`src/rtl/uart_cfg_dump_tx.sv`:
```
// uart_cfg_dump_tx: framed config-snapshot UART transmitter with parity, stop bits, request queuing and auto-repeat
module uart_cfg_dump_tx #(
    parameter int CLK_HZ    = 10000000,
    parameter int BAUD      = 115200,
    parameter int NBYTES    = 4,
    parameter int PARITY    = 0,
    parameter int STOP_BITS = 1,
    parameter int GAP_BITS  = 1000
) (
    input  logic                clk10mhz,
    input  logic                rst,
    input  logic [8*NBYTES-1:0] cfgData,
    input  logic                dumpReq,
    input  logic                autoEn,
    output logic                uTx,
    output logic                txBusy,
    output logic                dumpDone,
    output logic [5:0]          byteIdx
);
    localparam int DIV    = (CLK_HZ + BAUD / 2) / BAUD;
    localparam int GAPCYC = GAP_BITS * DIV;
    localparam int BW     = $clog2(DIV + 1);
    localparam int GW     = $clog2(GAPCYC + 1);

    typedef enum logic [2:0] {IDLE, START, DATA, PAR, STOP, GAP} stateT;

    stateT               state, nxt;
    logic [BW-1:0]       baudCnt;
    logic [GW-1:0]       gapCnt;
    logic [2:0]          bitCnt;
    logic [8*NBYTES-1:0] snap;
    logic [7:0]          csum, cfgXor, curByte;
    logic                pending, bitEnd, gapEnd, frameEnd, lastByte, packetEnd, accept, parityBit;

    always_comb begin
        cfgXor = '0;
        for (int i = 0; i < NBYTES; i++) cfgXor = cfgXor ^ cfgData[8*i +: 8];
    end

    assign bitEnd    = baudCnt == BW'(DIV - 1);
    assign gapEnd    = gapCnt == GW'(GAPCYC - 1);
    assign lastByte  = byteIdx == 6'(NBYTES + 1);
    assign curByte   = byteIdx == 6'd0 ? 8'hA5 : lastByte ? csum : snap[7:0];
    assign parityBit = ^curByte ^ (PARITY == 1);
    assign frameEnd  = state == STOP && bitEnd && bitCnt == 3'(STOP_BITS - 1);
    assign packetEnd = frameEnd && lastByte;
    assign accept    = (state == IDLE || state == GAP) && nxt == START;
    assign txBusy    = state == START || state == DATA || state == PAR || state == STOP;
    assign uTx       = state == START ? 1'b0 : state == DATA ? curByte[bitCnt] : state == PAR ? parityBit : 1'b1;

    always_comb begin
        nxt = state;
        case (state)
            IDLE:    if (dumpReq || pending) nxt = START;
            START:   if (bitEnd) nxt = DATA;
            DATA:    if (bitEnd && bitCnt == 3'd7) nxt = PARITY != 0 ? PAR : STOP;
            PAR:     if (bitEnd) nxt = STOP;
            STOP:    if (frameEnd) nxt = !lastByte ? START : (autoEn && !pending && !dumpReq) ? GAP : IDLE;
            GAP:     if (dumpReq || pending || (gapEnd && autoEn)) nxt = START;
                     else if (gapEnd) nxt = IDLE;
            default: nxt = IDLE;
        endcase
    end

    always_ff @(posedge clk10mhz) begin
        if (rst) begin
            state    <= IDLE;
            baudCnt  <= '0;
            gapCnt   <= '0;
            bitCnt   <= '0;
            byteIdx  <= '0;
            pending  <= 1'b0;
            dumpDone <= 1'b0;
            snap     <= '0;
            csum     <= '0;
        end else begin
            state    <= nxt;
            dumpDone <= packetEnd;
            pending  <= !accept && (pending || (dumpReq && txBusy));
            baudCnt  <= (accept || bitEnd || !txBusy) ? '0 : baudCnt + 1'b1;
            gapCnt   <= state == GAP ? gapCnt + 1'b1 : '0;
            if (bitEnd) bitCnt <= nxt == state ? bitCnt + 3'd1 : 3'd0;
            if (accept) begin
                byteIdx <= '0;
                snap    <= cfgData;
                csum    <= cfgXor;
            end else if (frameEnd && !lastByte) begin
                byteIdx <= byteIdx + 6'd1;
                if (byteIdx != 6'd0) snap <= snap >> 8;
            end
        end
    end
endmodule

```
`config.mk`:
```
export PLATFORM = ihp-sg13g2
export DESIGN_NAME = uart_cfg_dump_tx
export DESIGN_NICKNAME = d
export VERILOG_FILES = /design/src/rtl/uart_cfg_dump_tx.sv
export SDC_FILE = /design/constraint.sdc
export NUM_CORES = 1
export LEC_CHECK = 0
export ABC_AREA = 1
export BUFFER_PORTS_ARGS = -buffer_cell sg13g2_buf_2
export CAP_MARGIN = 0
export CORE_MARGIN = 17
export CORE_UTILIZATION = 47
export CTS_BUF_LIST = sg13g2_buf_8
export DETAILED_ROUTE_END_ITERATION = 6
export PLACE_DENSITY = 0.72
export SKIP_CTS_REPAIR_TIMING = 1
export SYNTH_ARGS = -nofsm -noshare
export SYNTH_HDL_FRONTEND = slang
export SYNTH_SLANG_ARGS = --single-unit
```
`constraint.sdc`:
```
create_clock -name clk10mhz -period 1.9 [get_ports clk10mhz]
set_clock_uncertainty 0.05 [all_clocks]
set_input_delay 0.285 -clock clk10mhz [delete_from_list [all_inputs] [get_ports clk10mhz]]
set_output_delay 0.285 -clock clk10mhz [all_outputs]
set_load 0.005 [all_outputs]
```
`ihp-sg13g2_excerpts/config.mk`:
```
# From ihp-sg13g2/config.mk (excerpt)
# The design's config.mk overrides what is set with ?=.
export DONT_USE_CELLS += \
sg13g2_lgcp_1 \
sg13g2_sighold \
sg13g2_slgcp_1 \
sg13g2_dfrbp_2
export CORE_MARGIN ?= 17.5
export PLACE_DENSITY ?= 0.65
export MIN_ROUTING_LAYER    ?= Metal2
export MAX_ROUTING_LAYER    ?= Metal5
```
`ihp-sg13g2_excerpts/tech.lef`:
```
# From ihp-sg13g2/lef/sg13g2_tech.lef (excerpt)
LAYER Metal2
  TYPE ROUTING ;
  DIRECTION VERTICAL ;
  PITCH 0.48 ;
  WIDTH 0.20 ;
END Metal2
LAYER Metal3
  TYPE ROUTING ;
  DIRECTION HORIZONTAL ;
  PITCH 0.42 ;
  WIDTH 0.20 ;
END Metal3
LAYER Metal4
  TYPE ROUTING ;
  DIRECTION VERTICAL ;
  PITCH 0.48 ;
  WIDTH 0.20 ;
END Metal4
LAYER Metal5
  TYPE ROUTING ;
  DIRECTION HORIZONTAL ;
  PITCH 0.42 ;
  WIDTH 0.20 ;
END Metal5
# From ihp-sg13g2/lef/sg13g2_stdcell.lef (excerpt)
SITE CoreSite
  CLASS CORE ;
  SIZE 0.48 BY 3.78 ;
END CoreSite
```
`ihp-sg13g2_excerpts/setRC.tcl`:
```
# From ihp-sg13g2/setRC.tcl (excerpt)
# Resistance in kohm and capacitance in pF, per um of wire. Final timing uses extracted values instead.
set_layer_rc -layer Metal2 -resistance 2.53519E-03 -capacitance 1.69121E-04
set_layer_rc -layer Metal3 -resistance 1.54329E-03 -capacitance 1.82832E-04
set_layer_rc -layer Metal4 -resistance 6.31424E-04 -capacitance 1.66454E-04
set_layer_rc -layer Metal5 -resistance 6.84051E-04 -capacitance 8.57431E-05
set_wire_rc -signal -resistance 2.07259E-03 -capacitance 1.73072E-04
set_wire_rc -clock -resistance 2.48603E-03 -capacitance 1.44812E-04
```
`ihp-sg13g2_excerpts/cells.lib`:
```
/* An excerpt, not the whole library; the values are those that the flow read. Cells: for some kinds
   of gate, the type with the most total area after synthesis. Some cells of the worst setup path
   after synthesis are included. Some of that path's arcs have their delay table, with only the
   index points near the path's slews and loads. Of an arc's conditions, only those that set its
   delay on the path are kept. Everything else is left out. */
/* ihp-sg13g2/lib/sg13g2_stdcell_typ_1p20V_25C.lib */
library (sg13g2_stdcell_typ_1p20V_25C) {
  delay_model : table_lookup;
  capacitive_load_unit (1,pf);
  leakage_power_unit : "1pW";
  time_unit : "1ns";
  voltage_unit : "1V";
  nom_temperature : 25;
  nom_voltage : 1.2;
  operating_conditions (sg13g2_stdcell_typ_1p20V_25C) {
    process : 1;
    temperature : 25;
    voltage : 1.2;
  }
  lu_table_template (TIMING_DELAY_7x7ds1) {
    variable_1 : input_net_transition;
    variable_2 : total_output_net_capacitance;
  }
  cell (sg13g2_a21oi_1) {
    area : 9.072;
    cell_leakage_power : 114.477;
    pin (Y) {
      direction : "output";
      function : "!((A1*A2)+B1)";
      timing () {
        related_pin : "A1";
        timing_sense : negative_unate;
        timing_type : combinational;
        cell_fall (TIMING_DELAY_7x7ds1) {
          index_1 ("0.0186, 0.0966");
          index_2 ("0.001, 0.0234");
          values ( \
            "0.0394872, 0.134277", \
            "0.0686326, 0.176287" \
          );
        }
      }
    }
    pin (A1) {
      direction : "input";
      capacitance : 0.00301392;
    }
    pin (A2) {
      direction : "input";
      capacitance : 0.00304949;
    }
    pin (B1) {
      direction : "input";
      capacitance : 0.00287829;
    }
  }
  cell (sg13g2_buf_2) {
    area : 9.072;
    pin (X) {
      direction : "output";
      function : "A";
      timing () {
        related_pin : "A";
        timing_sense : positive_unate;
        timing_type : combinational;
        cell_fall (TIMING_DELAY_7x7ds1) {
          index_1 ("0.0186, 0.0966");
          index_2 ("0.001, 0.0468, 0.078");
          values ( \
            "0.0610477, 0.122568, 0.157706", \
            "0.0973287, 0.160149, 0.195372" \
          );
        }
      }
    }
    pin (A) {
      direction : "input";
      capacitance : 0.00261926;
    }
  }
  cell (sg13g2_dfrbpq_1) {
    area : 48.9888;
    cell_leakage_power : 510.516;
    pin (Q) {
      direction : "output";
      function : "IQ";
      timing () {
        related_pin : "CLK";
        timing_sense : non_unate;
        timing_type : rising_edge;
        cell_rise (TIMING_DELAY_7x7ds1) {
          index_1 ("0.0186, 0.0966");
          index_2 ("0.001, 0.0234");
          values ( \
            "0.156312, 0.221556", \
            "0.193883, 0.259702" \
          );
        }
      }
    }
    pin (CLK) {
      direction : "input";
      capacitance : 0.00276968;
    }
    pin (D) {
      direction : "input";
      capacitance : 0.00141962;
    }
    pin (RESET_B) {
      direction : "input";
      capacitance : 0.00508666;
    }
    ff (IQ,IQN) {
      clear : "RESET_B'";
      clocked_on : "CLK";
      next_state : "D";
    }
  }
  cell (sg13g2_nand2_1) {
    area : 7.2576;
    cell_leakage_power : 81.2456;
    pin (Y) {
      direction : "output";
      function : "!(A*B)";
      timing () {
        related_pin : "B";
        timing_sense : negative_unate;
        timing_type : combinational;
        cell_fall (TIMING_DELAY_7x7ds1) {
          index_1 ("0.0186, 0.0966");
          index_2 ("0.001, 0.0234");
          values ( \
            "0.0350609, 0.128175", \
            "0.0596944, 0.16506" \
          );
        }
      }
    }
    pin (A) {
      direction : "input";
      capacitance : 0.00288593;
    }
    pin (B) {
      direction : "input";
      capacitance : 0.00297812;
    }
  }
  cell (sg13g2_nor2_1) {
    area : 7.2576;
    cell_leakage_power : 82.9235;
    pin (Y) {
      direction : "output";
      function : "!(A+B)";
      timing () {
        related_pin : "B";
        timing_sense : negative_unate;
        timing_type : combinational;
        cell_rise (TIMING_DELAY_7x7ds1) {
          index_1 ("0.0186, 0.0966, 0.174");
          index_2 ("0.001, 0.0234, 0.039");
          values ( \
            "0.0354437, 0.167884, 0.257977", \
            "0.0583183, 0.203188, 0.293381", \
            "0.0706742, 0.236449, 0.327929" \
          );
        }
      }
    }
    pin (A) {
      direction : "input";
      capacitance : 0.00304068;
    }
    pin (B) {
      direction : "input";
      capacitance : 0.00291906;
    }
  }
  cell (sg13g2_xnor2_1) {
    area : 14.5152;
    pin (Y) {
      direction : "output";
      function : "!(A^B)";
      timing () {
        related_pin : "B";
        timing_sense : positive_unate;
        timing_type : combinational;
        when : "A";
        cell_rise (TIMING_DELAY_7x7ds1) {
          index_1 ("0.0966, 0.174");
          index_2 ("0.001, 0.0234");
          values ( \
            "0.100331, 0.168662", \
            "0.121679, 0.190904" \
          );
        }
      }
    }
    pin (A) {
      direction : "input";
      capacitance : 0.00562179;
    }
    pin (B) {
      direction : "input";
      capacitance : 0.00508831;
    }
  }
}
```
; ---- Yosys cells after proc, flatten, opt, wreduce, memory -nomap -nowiden
; Cells that the tools add are included.
[op_classes]
add_sub_neg = 4
n_lt_le_gt_ge = 1
n_eq_ne = 11
muxes = 21
n_bitwise = 4
reduce_logical = 36
[op_table]
columns = op, n
row1 = 32-bit 2-to-1 mux, 3
row2 = 3-bit 2-to-1 mux, 10
row3 = 8-bit bitwise XOR, 3
row4 = 3-bit case mux with 6 select lines, 1
row5 = "17-bit by 1-bit adder with 17-bit output, second input constant", 1
row6 = "17-bit equality test, second input constant", 1
row7 = 8-bit 2-to-1 mux, 2
row8 = 1-bit logical AND, 11
row9 = "3-bit equality test, second input constant", 3
row10 = 1-bit logical OR, 9
row11 = 8-bit parity, 1
row12 = "7-bit by 1-bit adder with 7-bit output, second input constant", 1
row13 = "7-bit equality test, second input constant", 1
row14 = "6-bit by 1-bit adder with 6-bit output, second input constant", 1
row15 = "3-bit by 1-bit equality test with 1-bit output, second input constant", 2
row16 = "3-bit by 2-bit equality test with 1-bit output, second input constant", 2
row17 = "6-bit by 3-bit equality test with 1-bit output, second input constant", 1
row18 = 3-bit zero test, 2
row19 = 6-bit zero test, 1
row20 = 6-bit nonzero test, 1
row21 = 2-bit OR reduction, 3
row22 = 1-bit zero test, 5
row23 = "3-bit by 4-bit < comparator with 1-bit output, second input constant", 1
row24 = 1-bit 2-to-1 mux, 4
row25 = other kinds (6), 7
[totals]
regBits = 78
input_bits = 36
wordCells = 86

; ---- Longest topological paths before layout
[depth]
word_depth = 12
depth_mapped = 17
depth_no_buf = 14

; ---- Worst setup path before layout
; OpenSTA, ideal clock, no wires.
[synth_path]
kind = flip-flop to output port
startpoint = register byteIdx[0]
endpoint = output port uTx
t_arrival_ns = 1.211
setup_slack_ns = 0.354
stages_incl_launch_ff = 14
n_path_buf = 2
path_cell_list = dfrbpq_1 -> nand2_1 -> inv_1 -> nand3_1 -> buf_2 -> buf_2 -> nand2_1 -> nand2_1 -> nor2_1 -> xor2_1 -> xnor2_1 -> nand2_1 -> nand3_1 -> a21oi_1
[synth_via]
elab_chain_len = 7
elab_cells_between_ends = 10
[synth_rtl]
columns = item, line_no
row1 = from (decl), 18  ; output logic [5:0] byteIdx
row2 = from (signal assigned), 88  ; byteIdx <= byteIdx + 6'd1;
row3 = 6-bit by 3-bit equality test with 1-bit output, 42  ; assign lastByte = byteIdx == 6'(NBYTES + 1);
row4 = 8-bit 2-to-1 mux, 43  ; assign curByte = byteIdx == 6'd0 ? 8'hA5 : lastByte ? csum : snap[7:0];
row5 = 8-bit 2-to-1 mux *, 43
row6 = 1-bit binary-select mux with 3-bit select / 8-bit parity (equally long branches), "49, 44"
row7 = 1-bit 2-to-1 mux (implied by the code), 49  ; assign uTx = state == START ? 1'b0 : state == DATA ? curByte[bitCnt] : state == PAR ? parityBit : 1'b1;
row8 = 1-bit 2-to-1 mux * (2 in series), 49
row9 = to (decl), 15  ; output logic uTx,
; Every way passes the cells marked *; elsewhere a longest branch is shown, timed or not. The select of a mux whose other input is x is not followed.

; ---- Worst setup path after layout
[layout_path]
startpoint = register byteIdx[1]
endpoint = output port uTx
; Same word-level chain as after synthesis.

; ---- Use of the excerpt's cells after synthesis
[synth_cells_by_type]
columns = cell_type, n, total_area_um2
row1 = dfrbpq_1, 78, 3821.1
row2 = nand2_1, 124, 899.9
row3 = a21oi_1, 55, 499.0
row4 = nor2_1, 58, 420.9
row5 = xnor2_1, 28, 406.4
row6 = buf_2, 2, 18.1
row7 = types not in the excerpt (22), 242, 2442.2
row8 = all cells, 587, 8507.7

; ---- Worst setup path after synthesis, arc by arc
; OpenSTA, ideal clock, no wires.
[synth_path_start]
kind = flip-flop to output port
launch_clock_arrival_ns = 0.0000
[synth_path_arcs]
columns = cell_type, arc, edges, input_slew_ns, fanout, load_pF, cell_delay_ns, t_out_ns
row1 = dfrbpq_1, CLK -> Q, rise -> rise, 0.0000, 6, 0.0206, 0.2043, 0.2043
row2 = nand2_1, A -> Y, rise -> fall, 0.0924, 2, 0.0059, 0.0760, 0.2804
row3 = inv_1, A -> Y, fall -> rise, 0.0581, 1, 0.0029, 0.0368, 0.3172
row4 = nand3_1, A -> Y, rise -> fall, 0.0283, 1, 0.0026, 0.0568, 0.3740
row5 = buf_2, A -> X, fall -> fall, 0.0526, 6, 0.0199, 0.1024, 0.4764
row6 = buf_2, A -> X, fall -> fall, 0.0439, 10, 0.0287, 0.1103, 0.5867
row7 = nand2_1, A -> Y, fall -> rise, 0.0563, 1, 0.0029, 0.0393, 0.6260
row8 = nand2_1, A -> Y, rise -> fall, 0.0300, 1, 0.0028, 0.0415, 0.6675
row9 = nor2_1, B -> Y, fall -> rise, 0.0376, 3, 0.0133, 0.1156, 0.7830
row10 = xor2_1, B -> X, rise -> rise, 0.1284, 2, 0.0080, 0.1560, 0.9390
row11 = xnor2_1, B -> Y, rise -> rise, 0.1019, 1, 0.0031, 0.1082, 1.0472
row12 = nand2_1, B -> Y, rise -> fall, 0.0693, 1, 0.0028, 0.0594, 1.1066
row13 = nand3_1, A -> Y, fall -> rise, 0.0386, 1, 0.0030, 0.0378, 1.1443
row14 = a21oi_1, A1 -> Y, rise -> fall, 0.0435, 1, 0.0050, 0.0665, 1.2108
[synth_capture]
t_arrival_ns = 1.2108
t_required_ns = 1.5650
setup_slack_ns = 0.3542

==> run summary <==
The die is 169 µm tall. The number of hold-slack violations in the final timing report is 0. The number of top-level pins is 45. The peak fanout along the critical path came out at 4. Setup repair after global routing could not meet its margin everywhere. The clock input transition at the sequential cells of the worst setup and hold paths came out at 0.03 ns. The power density over the cells is 384 nW/µm².

The count of maximum capacitance violations is 0. In the routed layout, each cell is associated on average with a via count of 5.33. The run finished, with violations left. The die extent in x is 169 µm. The number of antenna violations at the first check in global routing came to 0. The static leakage power is 0.519 µW. The fraction of synthesized cell area in xor and xnor cells came out at 6.82%. STA puts the critical path data required time at 1.56 ns. The yosys synthesis warning count is 1. Adding up every negative setup slack in the final design gives 0 ns. Of the synthesized area, sequential elements account for 44.9%. The count of buffer and inverter cells on the critical path is 3. After the flow finishes, the layout carries non-filler instances totaling 763.

For the pin with the worst max-slew slack, the measured transition is 0.228 ns. The area growth from synthesis to layout is 18.3%. The critical path is of the register to output port type. The signal on the critical path passes through nor2_2 > nand3_1 > buf_4 > buf_8 > nand2_2 > nand3_1 > xnor2_1 > xnor2_1 > nand2_1 > nand3_1 > a21oi_2 > buf_2. The area of the core is 17700 µm². On the critical path the largest part of the delay comes from simple AND/OR/NAND/NOR gates.

Clock tree synthesis selected as its root buffer the cell sg13g2_buf_8. Each instance of the synthesized netlist takes up on average 14.5 µm². At the later pin of the worst-skew pair, clock insertion delay measures 0.23 ns. After detailed routing, the average wire length per cell comes to 19.7 µm.

The mux share of post-synthesis cell area came out at 0%. The worst pin sits at a relative slew slack of 90.9%. The detailed router placed 4069 vias in this run.

The first-pass iteration count of the detailed router is 4. For this design, the slowest cell found on the critical path is sg13g2_dfrbpq_2. The repair_antennas step left the layout with diodes totalling 0. Dividing the final minimum period by the clock period gives 99.6%.

The initial cell density of the core came out at 48.0%. The synthesized design contains 78 register bits. By area, the combinational part of the netlist is dominated by simple AND/OR/NAND/NOR gates. STA classifies the critical path endpoint as an output port. The critical path data arrival time came out at 1.56 ns. The remaining design rule violation count is 0. Setup violations remaining at the end of the flow were counted as 0. VDD sags by at most 4.84 mV. The clock passes through at most 2 buffers. TritonCTS built the clock tree. The maximum number of pins on one net before global-route repair is 17.

The peak clock frequency supported by timing came out at 528 MHz. The final-layout worst hold slack is 0.206 ns. The worst setup path is launched from a register. In the synthesized netlist, the number of instances is 587. The routability congestion estimate is 0.536.

On the worst path, the slowest cell contributes a delay of 0.20 ns. The aggregate global-route resource usage came out at 7.33%. The level count of the clock H-tree came out at 4.

The synthesized-area fraction occupied by ao, oa, aoi and oai cells came out at 7.29%. By instance count, the cell type seen most on the critical path is sg13g2_nand3_1. In this run the worst hold path is classified as primary input to register.

The global-route wire length before repair came out at 24100 µm. The number of clock buffers added by TritonCTS is 17. The number of nets in the layout came out at 799.

The number of clock sinks came out at 78. The post-detailed-placement half-perimeter wirelength is 11800 µm. The fill cell total of the finished layout is 1007. The share of synthesized cell area in and, or, nand and nor gates came out at 32.9%.

The time the final worst path needs with I/O delays and setup is 1.89 ns. The checks that failed: max-fanout violations. The floorplan step defined a die boundary enclosing 28400 µm².

The post-detailed-routing wire length is 15000 µm. The number of max-fanout violations in the final report was 1. The post-synthesis cell type count came out at 28. The count of nets left with antenna violations once routing finished came out at 0.

The initialized floorplan defines 35 standard-cell rows. The via count of the first global-routing pass is 4018. The total instance count after detailed placement came out at 731. The number of tapcells came out at 0.

The post-synthesis instance area is 8510 µm². The aggregate global routing overflow is 0. The number of slew-limit violations in the final report is 0. The number of I/O port buffers came out at 44. The post-route netlist has 18.3% of its cells at a drive strength greater than 1.

The count of routing violations after the opening detailed-route iteration is 254.
-- sequential cells by signal, indices dropped and copies added, names as in the netlist, 3 cells and up --
signal and cells:
csum 8, state 3, byteIdx 6, gapCnt 17
bitCnt 3, snap 32, baudCnt 7
-- metrics by stage --
step | area (µm²) | setup WS, ns | utilization, % | total power, µW
global placement | 9380 | 0.127 | 53.0 | 2750
floorplan | 9070 | 0.354 | - | 2710
CTS | 9790 | -0.198 | 55.3 | 3860
global route | 10100 | -0.164 | 56.8 | 4010
detailed placement | 9380 | 0.0664 | 53.0 | 2760
finish | 10100 | 0.00666 | 56.8 | 3870
-- cells in the mapped netlist (all sizes together) --
cell type / instances / share of area [%]
a21o: 1 / 0.15
a21oi: 55 / 5.9
and2: 2 / 0.21
buf: 27 / 5.5
dfrbpq: 78 / 45
inv: 39 / 2.6
nand2: 132 / 12
nand2b: 24 / 2.6
nand3: 46 / 4.9
nand3b: 2 / 0.30
nand4: 3 / 0.38
nor2: 69 / 6.4
nor2b: 31 / 3.7
nor3: 24 / 2.7
nor4: 1 / 0.13
o21ai: 12 / 1.3
tiehi: 1 / 0.085
xnor2: 28 / 4.8
xor2: 12 / 2.0
-- worst paths after layout --
kind | slack [ns] | to | depth (start not counted) | from
worst max-delay path | 0.007 | uTx | 12 | byteIdx[1]
worst min-delay path | 0.21 | snap[30] | 3 | cfgData[30]
worst max register to register | 0.13 | snap[7] | 15 | state[2]
worst min register to register | 0.24 | csum[0] | 2 | csum[0]
-- routing by layer --
| metal | GRT usage, % | wire (µm) |
|---|---|---|
| Metal5 | 0 | 2 |
| Metal4 | 0.257 | 600 |
| Metal3 | 11.1 | 6190 |
| Metal2 | 19.0 | 8240 |
-- cell usage in the layout (no fill, tap or decap), types with 16 or more instances in the layout --
cell               n
sg13g2_inv_1      35
sg13g2_nand2b_1   23
sg13g2_xnor2_1    28
sg13g2_dfrbpq_1   70
sg13g2_tiehi      78
sg13g2_nor2b_1    22
sg13g2_nor3_1     22
sg13g2_buf_8      20
sg13g2_nor2_2     19
sg13g2_a21oi_1    54
sg13g2_buf_1      46
sg13g2_buf_2      52
sg13g2_nand2_2    16
sg13g2_nor2_1     50
sg13g2_nand2_1   116
sg13g2_nand3_1    46
-- cell type report --
cell class,count,area (µm²),share of cell area (%)
Multi-Input combinational cell,442,4070,40.4
Sequential cell,78,3840,38.1
Timing Repair Buffer,107,963,9.57
Tie cell,78,566,5.62
Clock buffer,17,401,3.98
Inverter,39,223,2.22
Clock inverter,2,10.9,0.108
-- where the power goes --
group | internal, µW | switching [µW] | total, µW
Combinational | 155 | 216 | 371
Sequential | 2360 | 35.7 | 2390
Clock | 654 | 450 | 1100
Total | 3170 | 701 | 3870
-- worst min-delay path, delay by kind of cell --
family	cells	cell delay, ns
compound gates	1	0.05
buf+inv	1	0.07
simple gates	1	0.04
-- logic make-up (layout without fill, tap and decap cells) --
group                  count (synthesis)  in the layout
AND/OR/NAND/NOR                      334            334
flip-flops                            78             78
AO/OA/AOI/OAI                         68             68
buffers and inverters                 66            165
XOR/XNOR                              40             40
other                                  1             78
(Power assumes the default switching activity.)
